**config.mk**
```make
export PLATFORM = ihp-sg13g2
export DESIGN_NAME = event_irq_arbiter
export DESIGN_NICKNAME = d
export VERILOG_FILES = /design/src/rtl/event_irq_arbiter.sv
export SDC_FILE = /design/constraint.sdc
export NUM_CORES = 1
export LEC_CHECK = 0
export CORE_MARGIN = 25
export CORE_UTILIZATION = 45
export CTS_CLUSTER_SIZE = 6
export DETAILED_ROUTE_END_ITERATION = 7
export DONT_BUFFER_PORTS = 1
export HOLD_SLACK_MARGIN = 0.03
export SLEW_MARGIN = 25
export SYNTH_ARGS = -nofsm -noshare
export SYNTH_HDL_FRONTEND = slang
export SYNTH_SLANG_ARGS = --single-unit
```
**constraint.sdc**
```tcl
create_clock -name HCLK -period 1.3 [get_ports HCLK]
set_input_delay 0.195 -clock HCLK [delete_from_list [all_inputs] [get_ports HCLK]]
set_output_delay 0.195 -clock HCLK [all_outputs]
set_load 0.01 [all_outputs]
```
**src/rtl/event_irq_arbiter.sv**
```systemverilog
// Round-robin arbiter that shares one core interrupt line between NUM_SRC service units,
// with a request/ack/done handshake and an optional service timeout.
module event_irq_arbiter #(
  parameter int NUM_SRC   = 4,
  parameter int ID_WIDTH  = $clog2(NUM_SRC),
  parameter int TIMEOUT   = 1024,
  parameter int CNT_WIDTH = 16
) (
  input  logic                HCLK,
  input  logic                HRESET,
  input  logic [NUM_SRC-1:0]  req_i,
  output logic                irq_o,
  output logic [ID_WIDTH-1:0] irq_id_o,
  input  logic                irq_ack_i,
  input  logic                irq_done_i,
  output logic [NUM_SRC-1:0]  grant_o,
  output logic                busy_o,
  output logic                timeout_o
);

  typedef enum logic [1:0] {IDLE, REQ, SERVE} state_t;

  localparam logic [ID_WIDTH-1:0]  LAST_ID  = ID_WIDTH'(NUM_SRC - 1);
  localparam logic [CNT_WIDTH-1:0] CNT_MAX  = '1;
  localparam logic [CNT_WIDTH-1:0] TMO_LAST = (TIMEOUT == 0) ? '0 : CNT_WIDTH'(TIMEOUT - 1);
  localparam bit                   TMO_EN   = (TIMEOUT != 0);

  state_t               state_q, state_d;
  logic [ID_WIDTH-1:0]  ptr_q, ptr_d;
  logic [CNT_WIDTH-1:0] cnt_q, cnt_d;
  logic                 irq_d, busy_d, tmo_d;
  logic [ID_WIDTH-1:0]  id_d;
  logic [NUM_SRC-1:0]   grant_d;
  logic                 win_vld;
  logic [ID_WIDTH-1:0]  win_id;

  // First set request searching upward from ptr, wrapping at NUM_SRC-1; MSB flags a hit.
  function automatic logic [ID_WIDTH:0] rr_pick(input logic [NUM_SRC-1:0]  req,
                                                input logic [ID_WIDTH-1:0] ptr);
    logic                found;
    logic [ID_WIDTH-1:0] id;
    int                  idx;
    found = 1'b0;
    id    = ptr;
    for (int i = 0; i < NUM_SRC; i++) begin
      idx = int'(ptr) + i;
      if (idx >= NUM_SRC) idx = idx - NUM_SRC;
      if (!found && req[ID_WIDTH'(idx)]) begin
        found = 1'b1;
        id    = ID_WIDTH'(idx);
      end
    end
    return {found, id};
  endfunction

  function automatic logic [ID_WIDTH-1:0] next_id(input logic [ID_WIDTH-1:0] id);
    return (id == LAST_ID) ? '0 : id + 1'b1;
  endfunction

  function automatic logic [CNT_WIDTH-1:0] sat_inc(input logic [CNT_WIDTH-1:0] v);
    return (v == CNT_MAX) ? v : v + 1'b1;
  endfunction

  // next-state and output decode
  always_comb begin
    state_d = state_q;
    ptr_d   = ptr_q;
    cnt_d   = cnt_q;
    irq_d   = irq_o;
    id_d    = irq_id_o;
    busy_d  = busy_o;
    grant_d = '0;
    tmo_d   = 1'b0;
    {win_vld, win_id} = rr_pick(req_i, ptr_q);
    unique case (state_q)
      IDLE: begin
        if (win_vld) begin
          id_d    = win_id;
          irq_d   = 1'b1;
          state_d = REQ;
        end
      end
      REQ: begin
        // Ack beats a simultaneous withdraw; other sources never preempt.
        if (irq_ack_i) begin
          irq_d   = 1'b0;
          grant_d = NUM_SRC'(1) << irq_id_o;
          busy_d  = 1'b1;
          cnt_d   = '0;
          state_d = SERVE;
        end else if (!req_i[irq_id_o]) begin
          irq_d   = 1'b0;
          state_d = IDLE;
        end
      end
      SERVE: begin
        cnt_d = sat_inc(cnt_q);
        if (irq_done_i) begin
          busy_d  = 1'b0;
          ptr_d   = next_id(irq_id_o);
          state_d = IDLE;
        end else if (TMO_EN && (cnt_q == TMO_LAST)) begin
          tmo_d   = 1'b1;
          busy_d  = 1'b0;
          ptr_d   = next_id(irq_id_o);
          state_d = IDLE;
        end
      end
      default: state_d = IDLE;
    endcase
  end

  // state and output registers
  always_ff @(posedge HCLK or posedge HRESET) begin
    if (HRESET) begin
      state_q   <= IDLE;
      ptr_q     <= '0;
      cnt_q     <= '0;
      irq_o     <= 1'b0;
      irq_id_o  <= '0;
      grant_o   <= '0;
      busy_o    <= 1'b0;
      timeout_o <= 1'b0;
    end else begin
      state_q   <= state_d;
      ptr_q     <= ptr_d;
      cnt_q     <= cnt_d;
      irq_o     <= irq_d;
      irq_id_o  <= id_d;
      grant_o   <= grant_d;
      busy_o    <= busy_d;
      timeout_o <= tmo_d;
    end
  end

  a_grant_onehot: assert property (@(posedge HCLK) disable iff (HRESET) $onehot0(grant_o));
  a_irq_busy_excl: assert property (@(posedge HCLK) disable iff (HRESET) !(irq_o && busy_o));
  a_id_stable: assert property (@(posedge HCLK) disable iff (HRESET)
                                (irq_o && $past(irq_o)) |-> $stable(irq_id_o));

endmodule

```
# --- Word level (Yosys, flattened, before mapping) ---
# Cells that the tools add are included.
classes:
  n_reduce_logical: 16
  mux: 51
  add_sub_neg: 9
  n_shift: 1
  eq_ne: 10
  order_cmp: 9
op_table:
  columns: ["cell", "n"]
  rows:
  - ["$mux 16", 2]
  - ["$mux 2", 16]
  - ["$pmux 16 s2", 1]
  - ["$mux 1", 22]
  - ["$add 16x1->16 const B", 1]
  - ["$eq 16x10->1 const B", 1]
  - ["$eq 16x16->1 const B", 1]
  - ["$lt 2x4->1 const B", 4]
  - ["$reduce_and 3->1", 4]
  - ["$bmux 1 s2", 5]
  - ["$ge 3x3->1 const B", 3]
  - ["$mux 4", 2]
  - ["$sub 2x1->2 const B", 4]
  - ["$add 2x2->3 const B", 2]
  - ["$ne 2x2->1 const B", 3]
  - ["$ne 3x3->1 const B", 2]
  - ["$pmux 2 s3", 1]
  - ["$reduce_bool 2->1", 3]
  - ["$eq 2x2->1 const B", 2]
  - ["$pmux 1 s2", 2]
  - ["$reduce_and 2->1", 2]
  - ["$shl 1x2->4 const A", 1]
  - ["$add 2x1->3 const B", 1]
  - ["$ge 2x3->1 const B", 1]
  - ["6 further kinds", 10]
totals:
  elab_cells: 104
  input_bits: 8
  register_bits: 29
  output_inout_bits: 9

# --- Longest topological paths before layout ---
# Gate-level depths: netlist of run 1.
logic_depth:
  ltp_word: 17
  mapped_depth: 6
  mapped_depth_nobuf: 4

# --- Worst setup path after synthesis of run 1 ---
# Ideal clock, no wire load.
synth_timing:
  path_kind: "register to register"
  from: "reg cnt_q[0]"
  to: "reg cnt_q[4]"
  path_slack_ns: 0.263
  synth_period_minus_slack_ns: 1.037
  required_time_ns: 1.173
  stages_incl_launch_ff: 7
  arrival_time_ns: 0.910
  n_path_buf: 2
  setup_time_ns: 0.127
  path_cell_list: "dfrbpq_1 > nand4_1 > buf_4 > nor4_2 > a22oi_1 > buf_4 > o21ai_1"
synth_via:
  elab_chain_len: 3
  word_cells_on_any_way: 6
  cone_classes: "add/sub (1); eq/ne (2); mux (2); reduce/logical (1)"
synth_lines:
  columns: ["item", "line_no", "rtl"]
  rows:
  - ["start: declaration", "30", "logic [CNT_WIDTH-1:0] cnt_q, cnt_d;"]
  - ["start signal: assignment", "127", "cnt_q <= cnt_d;"]
  - ["$add 16x1->16 / $eq 16x16->1 (equally long branches)", "61", "return (v == CNT_MAX) ? v : v + 1'b1;"]
  - ["$mux 16 / $ne 2x2->1 (equally long branches)", null, null]
  - ["$pmux 16 s2 / $reduce_and 3->1 (equally long branches)", null, null]
# Several ways; a longest one is shown, not always the timed one. The select of a mux whose other input is x is not followed.
# A chain may end at the register's enable or synchronous reset.

# --- Final worst setup path of run 1 ---
layout_timing:
  from: "reg cnt_q[0]"
  to: "reg cnt_q[11]"
# The elaborated chain is that of the path after synthesis.

==> impl_metrics.csv, run 1 <==
group,metric,value,unit
run_status,status,"completed",
floorplanning,core.rowCount,21,
synthesis,muxShareOfSynthArea,4.958,%
worst_setup_path,worstPathArrival,1.31,ns
route,wl_per_cell,25.58,um
grt,use_metal4,0,%
worst_setup_path,cp_slowest_stage_delay,0.24,ns
grt,grt_pass1_wl,8.812,mm
cts,clock_path_buffers,2,
route,final_antenna_net_count,0,
placement,port-buffer-count,0,
grt,grt_max_degree,9,
synthesis,synth_comb_area_leader,"simple AND/OR/NAND/NOR gates",
route,route.detailed.drc,0,
timing,hold_viol_final,0,
synthesis,synth_most_common_cell,"dfrbpq_1",
layout,fin_cells,213,
worst_hold_path,hold_path.class,"input port to flip-flop",
timing,fmax,817.4,MHz
cts,clock_latency,0.22,ns
flow_run,max_cap_violations,0,
synthesis,ys_seq_elements,29,
pwr,ir_drop,6460,uV
placement,post-place-cells,198,
timing,slew_violations,0,
synthesis,synth_compound_area_share,12.11,%
synthesis,avgSynthCellArea,15.60,um2
synthesis,yosys_warnings,1,
worst_setup_path,crit_family,"simple AND/OR/NAND/NOR gates",
placement,globalplace.congestion,0.4926,
cts,clock-root-buffer,"buf_4",
floorplanning,die_x,131.2,um
worst_setup_path,end_kind,"flip-flop",
grt,metal2_usage,11.68,%
timing,tns,0,ns
route,first_pass_iters,4,
synthesis,synthTopCellsByCount,"29 x dfrbpq_1, 19 x nand2_1, 17 x inv_1, 16 x o21ai_1, 13 x nor2_1",
worst_setup_path,path_buf_inv,1,
floorplanning,fp.coreArea,0.006401,mm2
grt,grt-ovfl-total,0,
synthesis,synth.top_cell.area_share,47.92,%
synthesis,synthTopCellsByArea,"dfrbpq_1 48%, o21ai_1 4.9%, nand2_1 4.7%",
timing,clock_skew,0.006441,ns
worst_setup_path,critPathLaunch,"cnt_q[0]$_DFFE_PP0P_",
timing,drv_fanout,0,
worst_setup_path,r2r_start,"cnt_q[0]$_DFFE_PP0P_",
placement,dp_hpwl,4.026,mm
route,wirelength,5.449,mm
layout,antenna_cells,0,
worst_setup_path,path_max_fanout,8,
layout,multi_input_area,0.001375,mm2
synthesis,syn_nets,198,
cts,cts_tree,"built",
floorplanning,die_y,131.2,um
synthesis,yosysTopAreaCell,"dfrbpq_1",
grt,grt_pass1_vias,1429,
cts,cts.clk_slew.worst_paths,0.04,ns
grt,gr-usage-metal3,6.877,%
worst_setup_path,crit_slowest_cell,"dfrbpq_1",
synthesis,yosys.area_share.simple,28.34,%
timing,setup_viol,0,
route,initialDrtViolationCount,114,
worst_setup_path,path_cells,"nand4_1 > buf_2 > nor4_1 > mux2_1 > o21ai_1",
route,vias,1451,
layout,final_layout_size_suffix_gt1_share,6.573,%
cts,cts_made_buffers,9,
worst_setup_path,cp.required,1.38,ns
floorplanning,nWellTaps,0,
layout,final_nets,220,
floorplanning,die_area,0.01721,mm2
cts,clkSinkCount,29,
timing,max_slew_margin,88.93,%
floorplanning,ios,17,
synthesis,synth_cell_types,29,
timing,post-route-min-period,1.223,ns
layout,n_fill_cell,383,
pwr,powerDensity,873.4,mW/mm2
cts,htreeDepth,3,
synthesis,yosys_most_used_dff,"dfrbpq_1",
worst_setup_path,startpoint_type,"flip-flop",
synthesis,ys_seq_area_share,47.92,%
grt,top_usage_layer,"Metal2",
timing,rsz0062_at_grt,"no",
worst_setup_path,critical_path_class,"flip-flop to flip-flop",
worst_hold_path,timing.hold.worst.start,"irq_done_i",
grt,grt_usage,4.501,%
layout,area_growth,7.772,%
timing,post-route-period-util,94.11,%
pwr,leakage,210.5,nW
synthesis,synthCells,190,
route,viasPerCell,6.812,
synthesis,synthesis.area,0.002965,mm2
grt,grt_antenna_before_repair,0,
synthesis,synth_xor_area_share,0.9793,%
layout,regArea,0.001421,mm2
timing,tightest_slew,0.2775,ns
floorplanning,start_util,46.32,%
## cell type report
| class | instances | area share [%] |
|---|---|---|
| Multi-Input combinational cell | 136 | 43.04 |
| Timing Repair Buffer | 19 | 4.997 |
| Clock inverter | 3 | 0.5111 |
| Sequential cell | 29 | 44.46 |
| Clock buffer | 9 | 4.089 |
| Inverter | 17 | 2.896 |
## worst reg2reg max path, delay by kind of cell (launching register included)
family | cells | stage delay (ns)
buffers and inverters | 1 | 0.18
muxes | 1 | 0.21
DFF | 1 | 0.24
and+or+nand+nor | 2 | 0.40
AOI/OAI and AO/OA | 1 | 0.05
## kinds of logic (layout without fill, tap and decap cells)
| family | count (synthesis) | count (layout) |
|---|---|---|
| and+or+nand+nor | 90 | 90 |
| AOI/OAI and AO/OA | 37 | 37 |
| DFF | 29 | 29 |
| buffers and inverters | 25 | 48 |
| muxes | 7 | 7 |
| xor gates and xnor gates | 2 | 2 |
## final timing paths
| path | cells past startpoint | slack, ns | to |
|---|---|---|---|
| min in group asynchronous | 1 | 0.27 | cnt_q[7]$_DFFE_PP0P_ |
| max in group asynchronous | 2 | 0.73 | cnt_q[13]$_DFFE_PP0P_ |
| hold / removal | 3 | 0.13 | state_q[1]$_DFFE_PP0P_ |
| setup / recovery | 5 | 0.08 | cnt_q[11]$_DFFE_PP0P_ |
| hold reg to reg | 2 | 0.33 | cnt_q[3]$_DFFE_PP0P_ |
| setup reg to reg | 5 | 0.08 | cnt_q[11]$_DFFE_PP0P_ |
## placed cells by master (no fill, tap or decap), drive strengths merged, types with 7 or more instances in the layout
cell type   n
o21ai      16
nand4       9
nor2b       7
nor3       10
nor2       13
nand2      19
dfrbpq     29
inv        20
buf        27
a21oi      12
## metrics by stage
stage	power (W)	hold WS, ns	instance area, um2	worst slack [ns]	utilization (%)
6_report	0.002791	0.1336	3195	0.07663	49.92
5_1_grt	0.002943	0.1343	3195	0.001193	49.92
4_1_cts	0.002796	0.03753	3155	0.04850	49.29
3_5_place_dp	0.002314	0.2685	3008	0.07860	47.00
3_3_place_gp	0.002278	0.2664	3008	0.1195	47.00
2_1_floorplan	0.002128	0.2537	2965	0.2631	-
## flip-flops by register name, summed over array words and instances, names as in the netlist
signal     flops
irq_o          1
cnt_q         16
irq_id_o       2
state_q        2
ptr_q          2
timeout_o      1
busy_o         1
grant_o        4
## timing repair
action | in CTS | in global routing
resized for setup | 0 | 1
setup buffers | 0 | 2
endpoints found under the setup margin | 0 | 5
endpoints found under the hold margin | 0 | 1
hold buffers | 0 | 1
## power by group
part           internal, W  switching (W)
Combinational     0.000282       0.000340
Clock             0.000259       0.000221
Sequential         0.00150       0.000193
## routing by layer
| metal | up-vias | share of wire, % | wire (um) |
|---|---|---|---|
| Metal5 | - | 0 | 0 |
| Metal4 | 0 | 2.5 | 134 |
| Metal3 | 39 | 43 | 2328 |
| Metal2 | 674 | 55 | 2986 |
| Metal1 | 738 | - | - |
Note: power is estimated with default switching activity, not from simulation.
==> run 2: changes to the inputs <==
Settings changed: ABC_AREA set to 1.
==> run 2 against run 1 <==
Net effect: the flow now finishes with violations (negative setup slack); sequential power rose by 8%; clock skew fell by 0.00079 ns; via count rose by 4.8%; sequential cell count did not move; wire length fell by 0.15%; total power rose by 24%; final area rose by 7.4%; clock-buffer cell count did not move; maximum frequency fell by 12%; critical endpoint is now cnt_q[14]$_DFFE_PP0P_.
==> impl_metrics.csv, run 2 <==
group,metric,value,unit
pwr,switching_share,29.96,%
floorplanning,die_y,130.3,um
layout,largest_reg_flops,16,
timing,max_slew_margin,90.05,%
timing,post-route-period-util,106.4,%
timing,rsz0062_at_grt,"yes",
route,final_antenna_net_count,0,
route,viasPerCell,5.873,
run_status,status,"finished with violations",
run_status,failed_checks,"negative setup slack",
layout,antenna_cells,0,
floorplanning,start_util,48.13,%
placement,globalplace.congestion,0.4706,
timing,whs,0.1440,ns
pwr,leakage,177.6,nW
route,wirelength,5.441,mm
placement,dp_hpwl,3.947,mm
pwr,power_frac_comb,33.6,%
cts,clkSinkCount,29,
layout,multi_input_area,0.001279,mm2
worst_setup_path,end_kind,"flip-flop",
grt,grt_antenna_before_repair,0,
pwr,p_int,0.002420,W
floorplanning,die_x,130.3,um
layout,final_cell_mix,"40 x nand2_1, 35 x buf_1, 30 x inv_1, 30 x nand3_1, 25 x dfrbpq_1",
floorplanning,die_area,0.01697,mm2
layout,final_core_utilization,56.99,%
route,vias,1521,
synthesis,synthCells,208,
pwr,powerDensity,1007,mW/mm2
layout,reg_top3,"cnt_q (16), grant_o (4)",
layout,area_growth,18.40,%
synthesis,yosysTopAreaCell,"dfrbpq_1",
worst_setup_path,worstPathArrival,1.48,ns
grt,grt_usage,4.394,%
pwr,p_clk_share,13.9,%
synthesis,ys_seq_area_share,49.00,%
grt,grt_pass1_wl,8.431,mm
pwr,finalPower,0.003456,W
layout,final_layout_size_suffix_gt1_share,15.06,%
worst_setup_path,path_max_fanout,4,
synthesis,avgSynthCellArea,13.94,um2
synthesis,synth.top_cell.area_share,49.00,%
timing,layout_setup_ws,-0.08352,ns
synthesis,yosys_warnings,1,
cts,clock_latency,0.22,ns
grt,grt_max_degree,9,
route,first_pass_iters,4,
timing,post-route-min-period,1.384,ns
synthesis,synth_cell_types,21,
synthesis,ys_seq_elements,29,
floorplanning,fp.coreArea,0.006024,mm2
grt,grt_pass1_vias,1434,
synthesis,yosys_most_used_dff,"dfrbpq_1",
timing,tightest_slew,0.2495,ns
layout,final_nets,266,
floorplanning,ios,17,
placement,port-buffer-count,0,
timing,tns,-1.211,ns
cts,cts.clk_slew.worst_paths,0.04,ns
worst_setup_path,critical_path_class,"flip-flop to flip-flop",
cts,htreeDepth,3,
cts,cts_made_buffers,9,
cts,cts_tree,"built",
synthesis,syn_nets,216,
timing,fmax,722.8,MHz
layout,regArea,0.001428,mm2
route,initialDrtViolationCount,79,
layout,regMostFlops,"cnt_q",
cts,clock-root-buffer,"buf_4",
synthesis,synthesis.area,0.002899,mm2
timing,setup_viol,20,
synthesis,synthTopCellsByArea,"dfrbpq_1 49%, nand2_1 11%, nand3_1 9.4%",
route,route.detailed.drc,0,
floorplanning,nWellTaps,0,
layout,mostFrequentLayoutCell,"nand2_1",
timing,slew_violations,0,
synthesis,synth_most_common_cell,"nand2_1",
timing,drv_fanout,0,
worst_setup_path,cp.required,1.40,ns
synthesis,synthTopCellsByCount,"43 x nand2_1, 30 x inv_1, 30 x nand3_1, 29 x dfrbpq_1, 17 x o21ai_1",
flow_run,max_cap_violations,0,
grt,grt-ovfl-total,0,
pwr,power.switching,0.001035,W
pwr,pwr-share-seq,52.5,%
pwr,ir_drop,10090,uV
timing,hold_viol_final,0,
worst_hold_path,hold_path.class,"input port to flip-flop",
floorplanning,core.rowCount,20,
timing,clock_skew,0.005650,ns
layout,n_fill_cell,343,
cts,clock_path_buffers,2,
worst_setup_path,startpoint_type,"flip-flop",
route,wl_per_cell,21.01,um
==> run 2: cell types whose count changed in the layout (fill, tap and decap cells not counted), sizes merged, moves of 3 or more <==
cell    before  now
mux2         6    0
a22oi        6    2
nor3        10    7
nand2       19   45
buf         27   53
a21oi       12    8
or2          4    1
inv         20   33
nand2b       3    7
nor2b        7    4
nand3        6   30
nand3b       3    0
nand4        9    3
nor4         6    1
==> run 2: cell families (layout without fill, tap and decap cells) <==
logic type / after synthesis / after routing / share of synthesized area, %
DFF: 29 / 29 / 49.00
and+or+nand+nor: 114 / 114 / 33.23
buffers and inverters: 36 / 87 / 8.198
xor gates and xnor gates: 2 / 2 / 1.001
AOI/OAI and AO/OA: 27 / 27 / 8.571
==> run 2: per-stage QoR <==
stage                     setup slack (ns)  instances  instance area, um2
after floorplan                    -0.1777        208                2903
after global placement            -0.04371        232                3066
after detailed placement          -0.09170        232                3066
after CTS                         -0.09224        254                3317
after global routing               -0.2075        259                3433
final                             -0.08352        259                3433
==> run 2: final timing paths <==
check	endpoint	slack (ns)	from	cells after the start
min in group asynchronous	cnt_q[1]$_DFFE_PP0P_	0.18	HRESET	1
hold reg to reg	cnt_q[8]$_DFFE_PP0P_	0.30	cnt_q[8]$_DFFE_PP0P_	2
hold / removal	state_q[0]$_DFFE_PP0P_	0.14	irq_ack_i	3
setup / recovery	cnt_q[14]$_DFFE_PP0P_	-0.08	cnt_q[2]$_DFFE_PP0P_	11
setup reg to reg	cnt_q[14]$_DFFE_PP0P_	-0.08	cnt_q[2]$_DFFE_PP0P_	11
max in group asynchronous	cnt_q[12]$_DFFE_PP0P_	0.73	HRESET	3
==> run 2: critical path, cell delays in order (launching register included) <==
cell and delay [ns]:
dfrbpq_2 0.19, inv_2 0.03, nor3_2 0.10, nand4_1 0.15, nor3_2 0.12, nand4_1 0.16
nor3_2 0.11, nand3_1 0.10, nand2_2 0.07, buf_2 0.11, nand3_1 0.07, nand2_1 0.04
==> run 2: routing by layer <==
metal   vias up  routed length, um  GRT usage, %
Metal1      797                  -             -
Metal2      676               2977         11.38
Metal3       46               2205         6.613
Metal4        2                236        0.1317
Metal5        -                 23             0
==> run 2: what timing repair did <==
action,in CTS,in global routing
endpoints found under the setup margin,19,25
hold endpoints to repair,1,0
setup buffers,10,9
gates resized for setup,7,14
hold buffers,1,0
pin swaps,0,7
==> run 2: area by class of cell <==
type,count,area share [%]
Sequential cell,29,41.60
Inverter,30,4.915
Clock buffer,9,3.806
Timing Repair Buffer,45,11.95
Clock inverter,3,0.4757
Multi-Input combinational cell,143,37.26
==> run 2: power groups by stage <==
stage          combinational (W)  sequential (W)  clock [W]
2_1_floorplan           0.000748         0.00177          0
3_3_place_gp            0.000921         0.00181          0
3_5_place_dp            0.000950         0.00182          0
4_1_cts                 0.000965         0.00181   0.000491
5_1_grt                  0.00130         0.00185   0.000527
6_report                 0.00116         0.00182   0.000480
==> run 3: changes to the inputs <==
Settings changed: CORE_MARGIN 25 to 20.
==> run 3 against run 2 <==
Net effect: the flow still finishes with violations (negative setup slack); setup slack lost 0.0011 ns; wire length down 0.77%; worst hold slack worse by 0.0076 ns; sequential share of layout area rose by 0.75 points; register-to-register slack hardly changed; clock-buffer cell count grew 4; final area down 1.6%; critical endpoint is now cnt_q[4]$_DFFE_PP0P_.
==> impl_metrics.csv, run 3 (synthesized netlist as in run 2, its figures left out) <==
group,metric,value,unit
run_status,status,"finished with violations",
run_status,failed_checks,"negative setup slack",
grt,grt-ovfl-total,0,
timing,post-route-min-period,1.385,ns
worst_setup_path,worstPathArrival,1.48,ns
timing,tns,-0.7217,ns
floorplanning,ios,17,
floorplanning,fp.coreArea,0.006024,mm2
timing,slew_violations,0,
layout,final_cell_mix,"42 x nand2_1, 34 x buf_1, 30 x inv_1, 30 x nand3_1, 24 x dfrbpq_1",
layout,multi_input_area,0.001266,mm2
cts,clock-root-buffer,"buf_4",
timing,tightest_slew,0.2311,ns
worst_setup_path,path_cells,"inv_4 > nor3_2 > nand4_1 > nor3_2 > nand4_1 > nor3_2 > nand3_1 > nand2_2 > buf_8 > nand3_1 > nand2_1",
worst_setup_path,critPathLaunch,"cnt_q[2]$_DFFE_PP0P_",
route,vias,1479,
floorplanning,die_area,0.01446,mm2
cts,cts.clk_slew.worst_paths,0.04,ns
layout,area_growth,16.46,%
layout,final_layout_size_suffix_gt1_share,13.33,%
worst_hold_path,hold_path.class,"input port to flip-flop",
cts,clock_latency,0.22,ns
layout,n_fill_cell,357,
worst_setup_path,end_kind,"flip-flop",
timing,drv_fanout,0,
layout,regMostFlops,"cnt_q",
timing,clock_skew,0.006379,ns
worst_setup_path,path_buf_inv,2,
route,route.detailed.drc,0,
worst_setup_path,r2r_end,"cnt_q[4]$_DFFE_PP0P_",
worst_setup_path,cpMostUsedCell,"nor3_2",
worst_setup_path,r2r_cells,11,
route,wirelength,5.399,mm
timing,post-route-period-util,106.5,%
grt,grt_usage,5.523,%
worst_setup_path,crit_family,"simple AND/OR/NAND/NOR gates",
timing,setup_viol,17,
cts,htreeDepth,3,
route,initialDrtViolationCount,96,
route,final_antenna_net_count,0,
floorplanning,start_util,48.13,%
placement,globalplace.congestion,0.4744,
layout,regArea,0.001430,mm2
timing,max_slew_margin,90.78,%
route,first_pass_iters,4,
layout,final_nets,258,
placement,dp_hpwl,4.002,mm
route,viasPerCell,5.800,
layout,antenna_cells,0,
cts,cts_made_buffers,9,
worst_setup_path,crit_slowest_cell,"dfrbpq_2",
worst_setup_path,critical_path_class,"flip-flop to flip-flop",
floorplanning,core.rowCount,20,
worst_setup_path,startpoint_type,"flip-flop",
layout,largest_reg_flops,16,
route,wl_per_cell,21.17,um
pwr,leakage,177.1,nW
timing,layout_setup_ws,-0.08465,ns
placement,port-buffer-count,0,
cts,clkSinkCount,29,
floorplanning,die_y,120.3,um
pwr,ir_drop,6711,uV
timing,rsz0062_at_grt,"yes",
worst_setup_path,cp_slowest_stage_delay,0.20,ns
cts,clock_path_buffers,2,
placement,placed_area,0.003061,mm2
floorplanning,die_x,120.3,um
worst_setup_path,cp.required,1.40,ns
cts,cts_tree,"built",
grt,grt_antenna_before_repair,0,
worst_setup_path,cp.depth,11,
grt,grt_pass1_wl,8.668,mm
timing,hold_viol_final,0,
flow_run,max_cap_violations,0,
layout,mostFrequentLayoutCell,"nand2_1",
worst_setup_path,path_max_fanout,8,
worst_setup_path,r2r_start,"cnt_q[2]$_DFFE_PP0P_",
floorplanning,nWellTaps,0,
layout,reg_top3,"cnt_q (16), grant_o (4)",
grt,grt_max_degree,9,
placement,dp_worst_setup_slack,-0.1132,ns
grt,grt_pass1_vias,1476,
timing,fmax,722.2,MHz
worst_setup_path,crit_end,"cnt_q[4]$_DFFE_PP0P_",
worst_setup_path,reg2reg_slack,-0.08,ns
layout,final_area,0.003377,mm2
pwr,powerDensity,1014,mW/mm2
==> run 3: changes by cell type in the layout (fill, tap and decap cells not counted) <==
cell	previous run	this run
dfrbpq_2	4	5
nand2b_2	1	0
dfrbpq_1	25	24
buf_8	4	3
buf_1	35	34
nand2b_1	6	7
buf_2	5	3
inv_2	3	2
inv_4	0	1
nand2_1	40	42
nand2_2	5	3
==> run 3: per-layer routing <==
| metal | vias up | global-route usage [%] | routed length (um) |
|---|---|---|---|
| Metal1 | 788 | - | - |
| Metal2 | 643 | 13.58 | 2991 |
| Metal3 | 46 | 8.664 | 2191 |
| Metal4 | 2 | 0.5353 | 212 |
| Metal5 | - | 0 | 3 |
==> run 3: layout make-up <==
type	count	share of cell area (%)
clock inverter	3	0.4836
timing repair buffer	37	9.833
sequential	29	42.34
inverter	30	5.105
clock buffer	13	4.729
multi-input combinational	143	37.51
==> run 3: how the worst min path moves through the flow <==
stage,from,endpoint,slack [ns],cells after the start
final,irq_ack_i,state_q[0]$_DFFE_PP0P_,0.14,3
after global routing,irq_ack_i,state_q[0]$_DFFE_PP0P_,0.14,3
after CTS,irq_done_i,timeout_o$_DFF_PP0_,0.04,1
after detailed placement,irq_done_i,timeout_o$_DFF_PP0_,0.27,1
after global placement,irq_done_i,timeout_o$_DFF_PP0_,0.27,1
after floorplan,irq_done_i,timeout_o$_DFF_PP0_,0.25,1
==> run 3: worst register-to-register path: stages, from the launching register on <==
cell,delay (ns)
dfrbpq_2,0.20
inv_4,0.03
nor3_2,0.10
nand4_1,0.14
nor3_2,0.10
nand4_1,0.17
nor3_2,0.11
nand3_1,0.11
nand2_2,0.07
buf_8,0.09
nand3_1,0.09
nand2_1,0.06
==> run 3: power breakdown <==
part           switching (W)  internal (W)
Clock               0.000228      0.000294
Sequential          0.000185       0.00164
Combinational       0.000611      0.000467
==> run 3: repair_timing <==
action                                  in CTS  in global routing
endpoints found under the setup margin      19                 25
pin swaps                                    1                  4
setup buffers                                8                  2
hold buffers                                 0                  1
hold endpoints to repair                     0                  1
resized for setup                            7                  9
==> run 3: stage by stage <==
stage / total power [W] / hold slack [ns] / cells / utilization, %
floorplan: 0.002514 / 0.2537 / 208 / -
global route: 0.003639 / 0.1394 / 255 / 56.05
detailed placement: 0.002774 / 0.2711 / 229 / 50.81
finish: 0.003422 / 0.1364 / 255 / 56.05
CTS: 0.003333 / 0.04098 / 252 / 54.85
global placement: 0.002749 / 0.2699 / 229 / 50.81
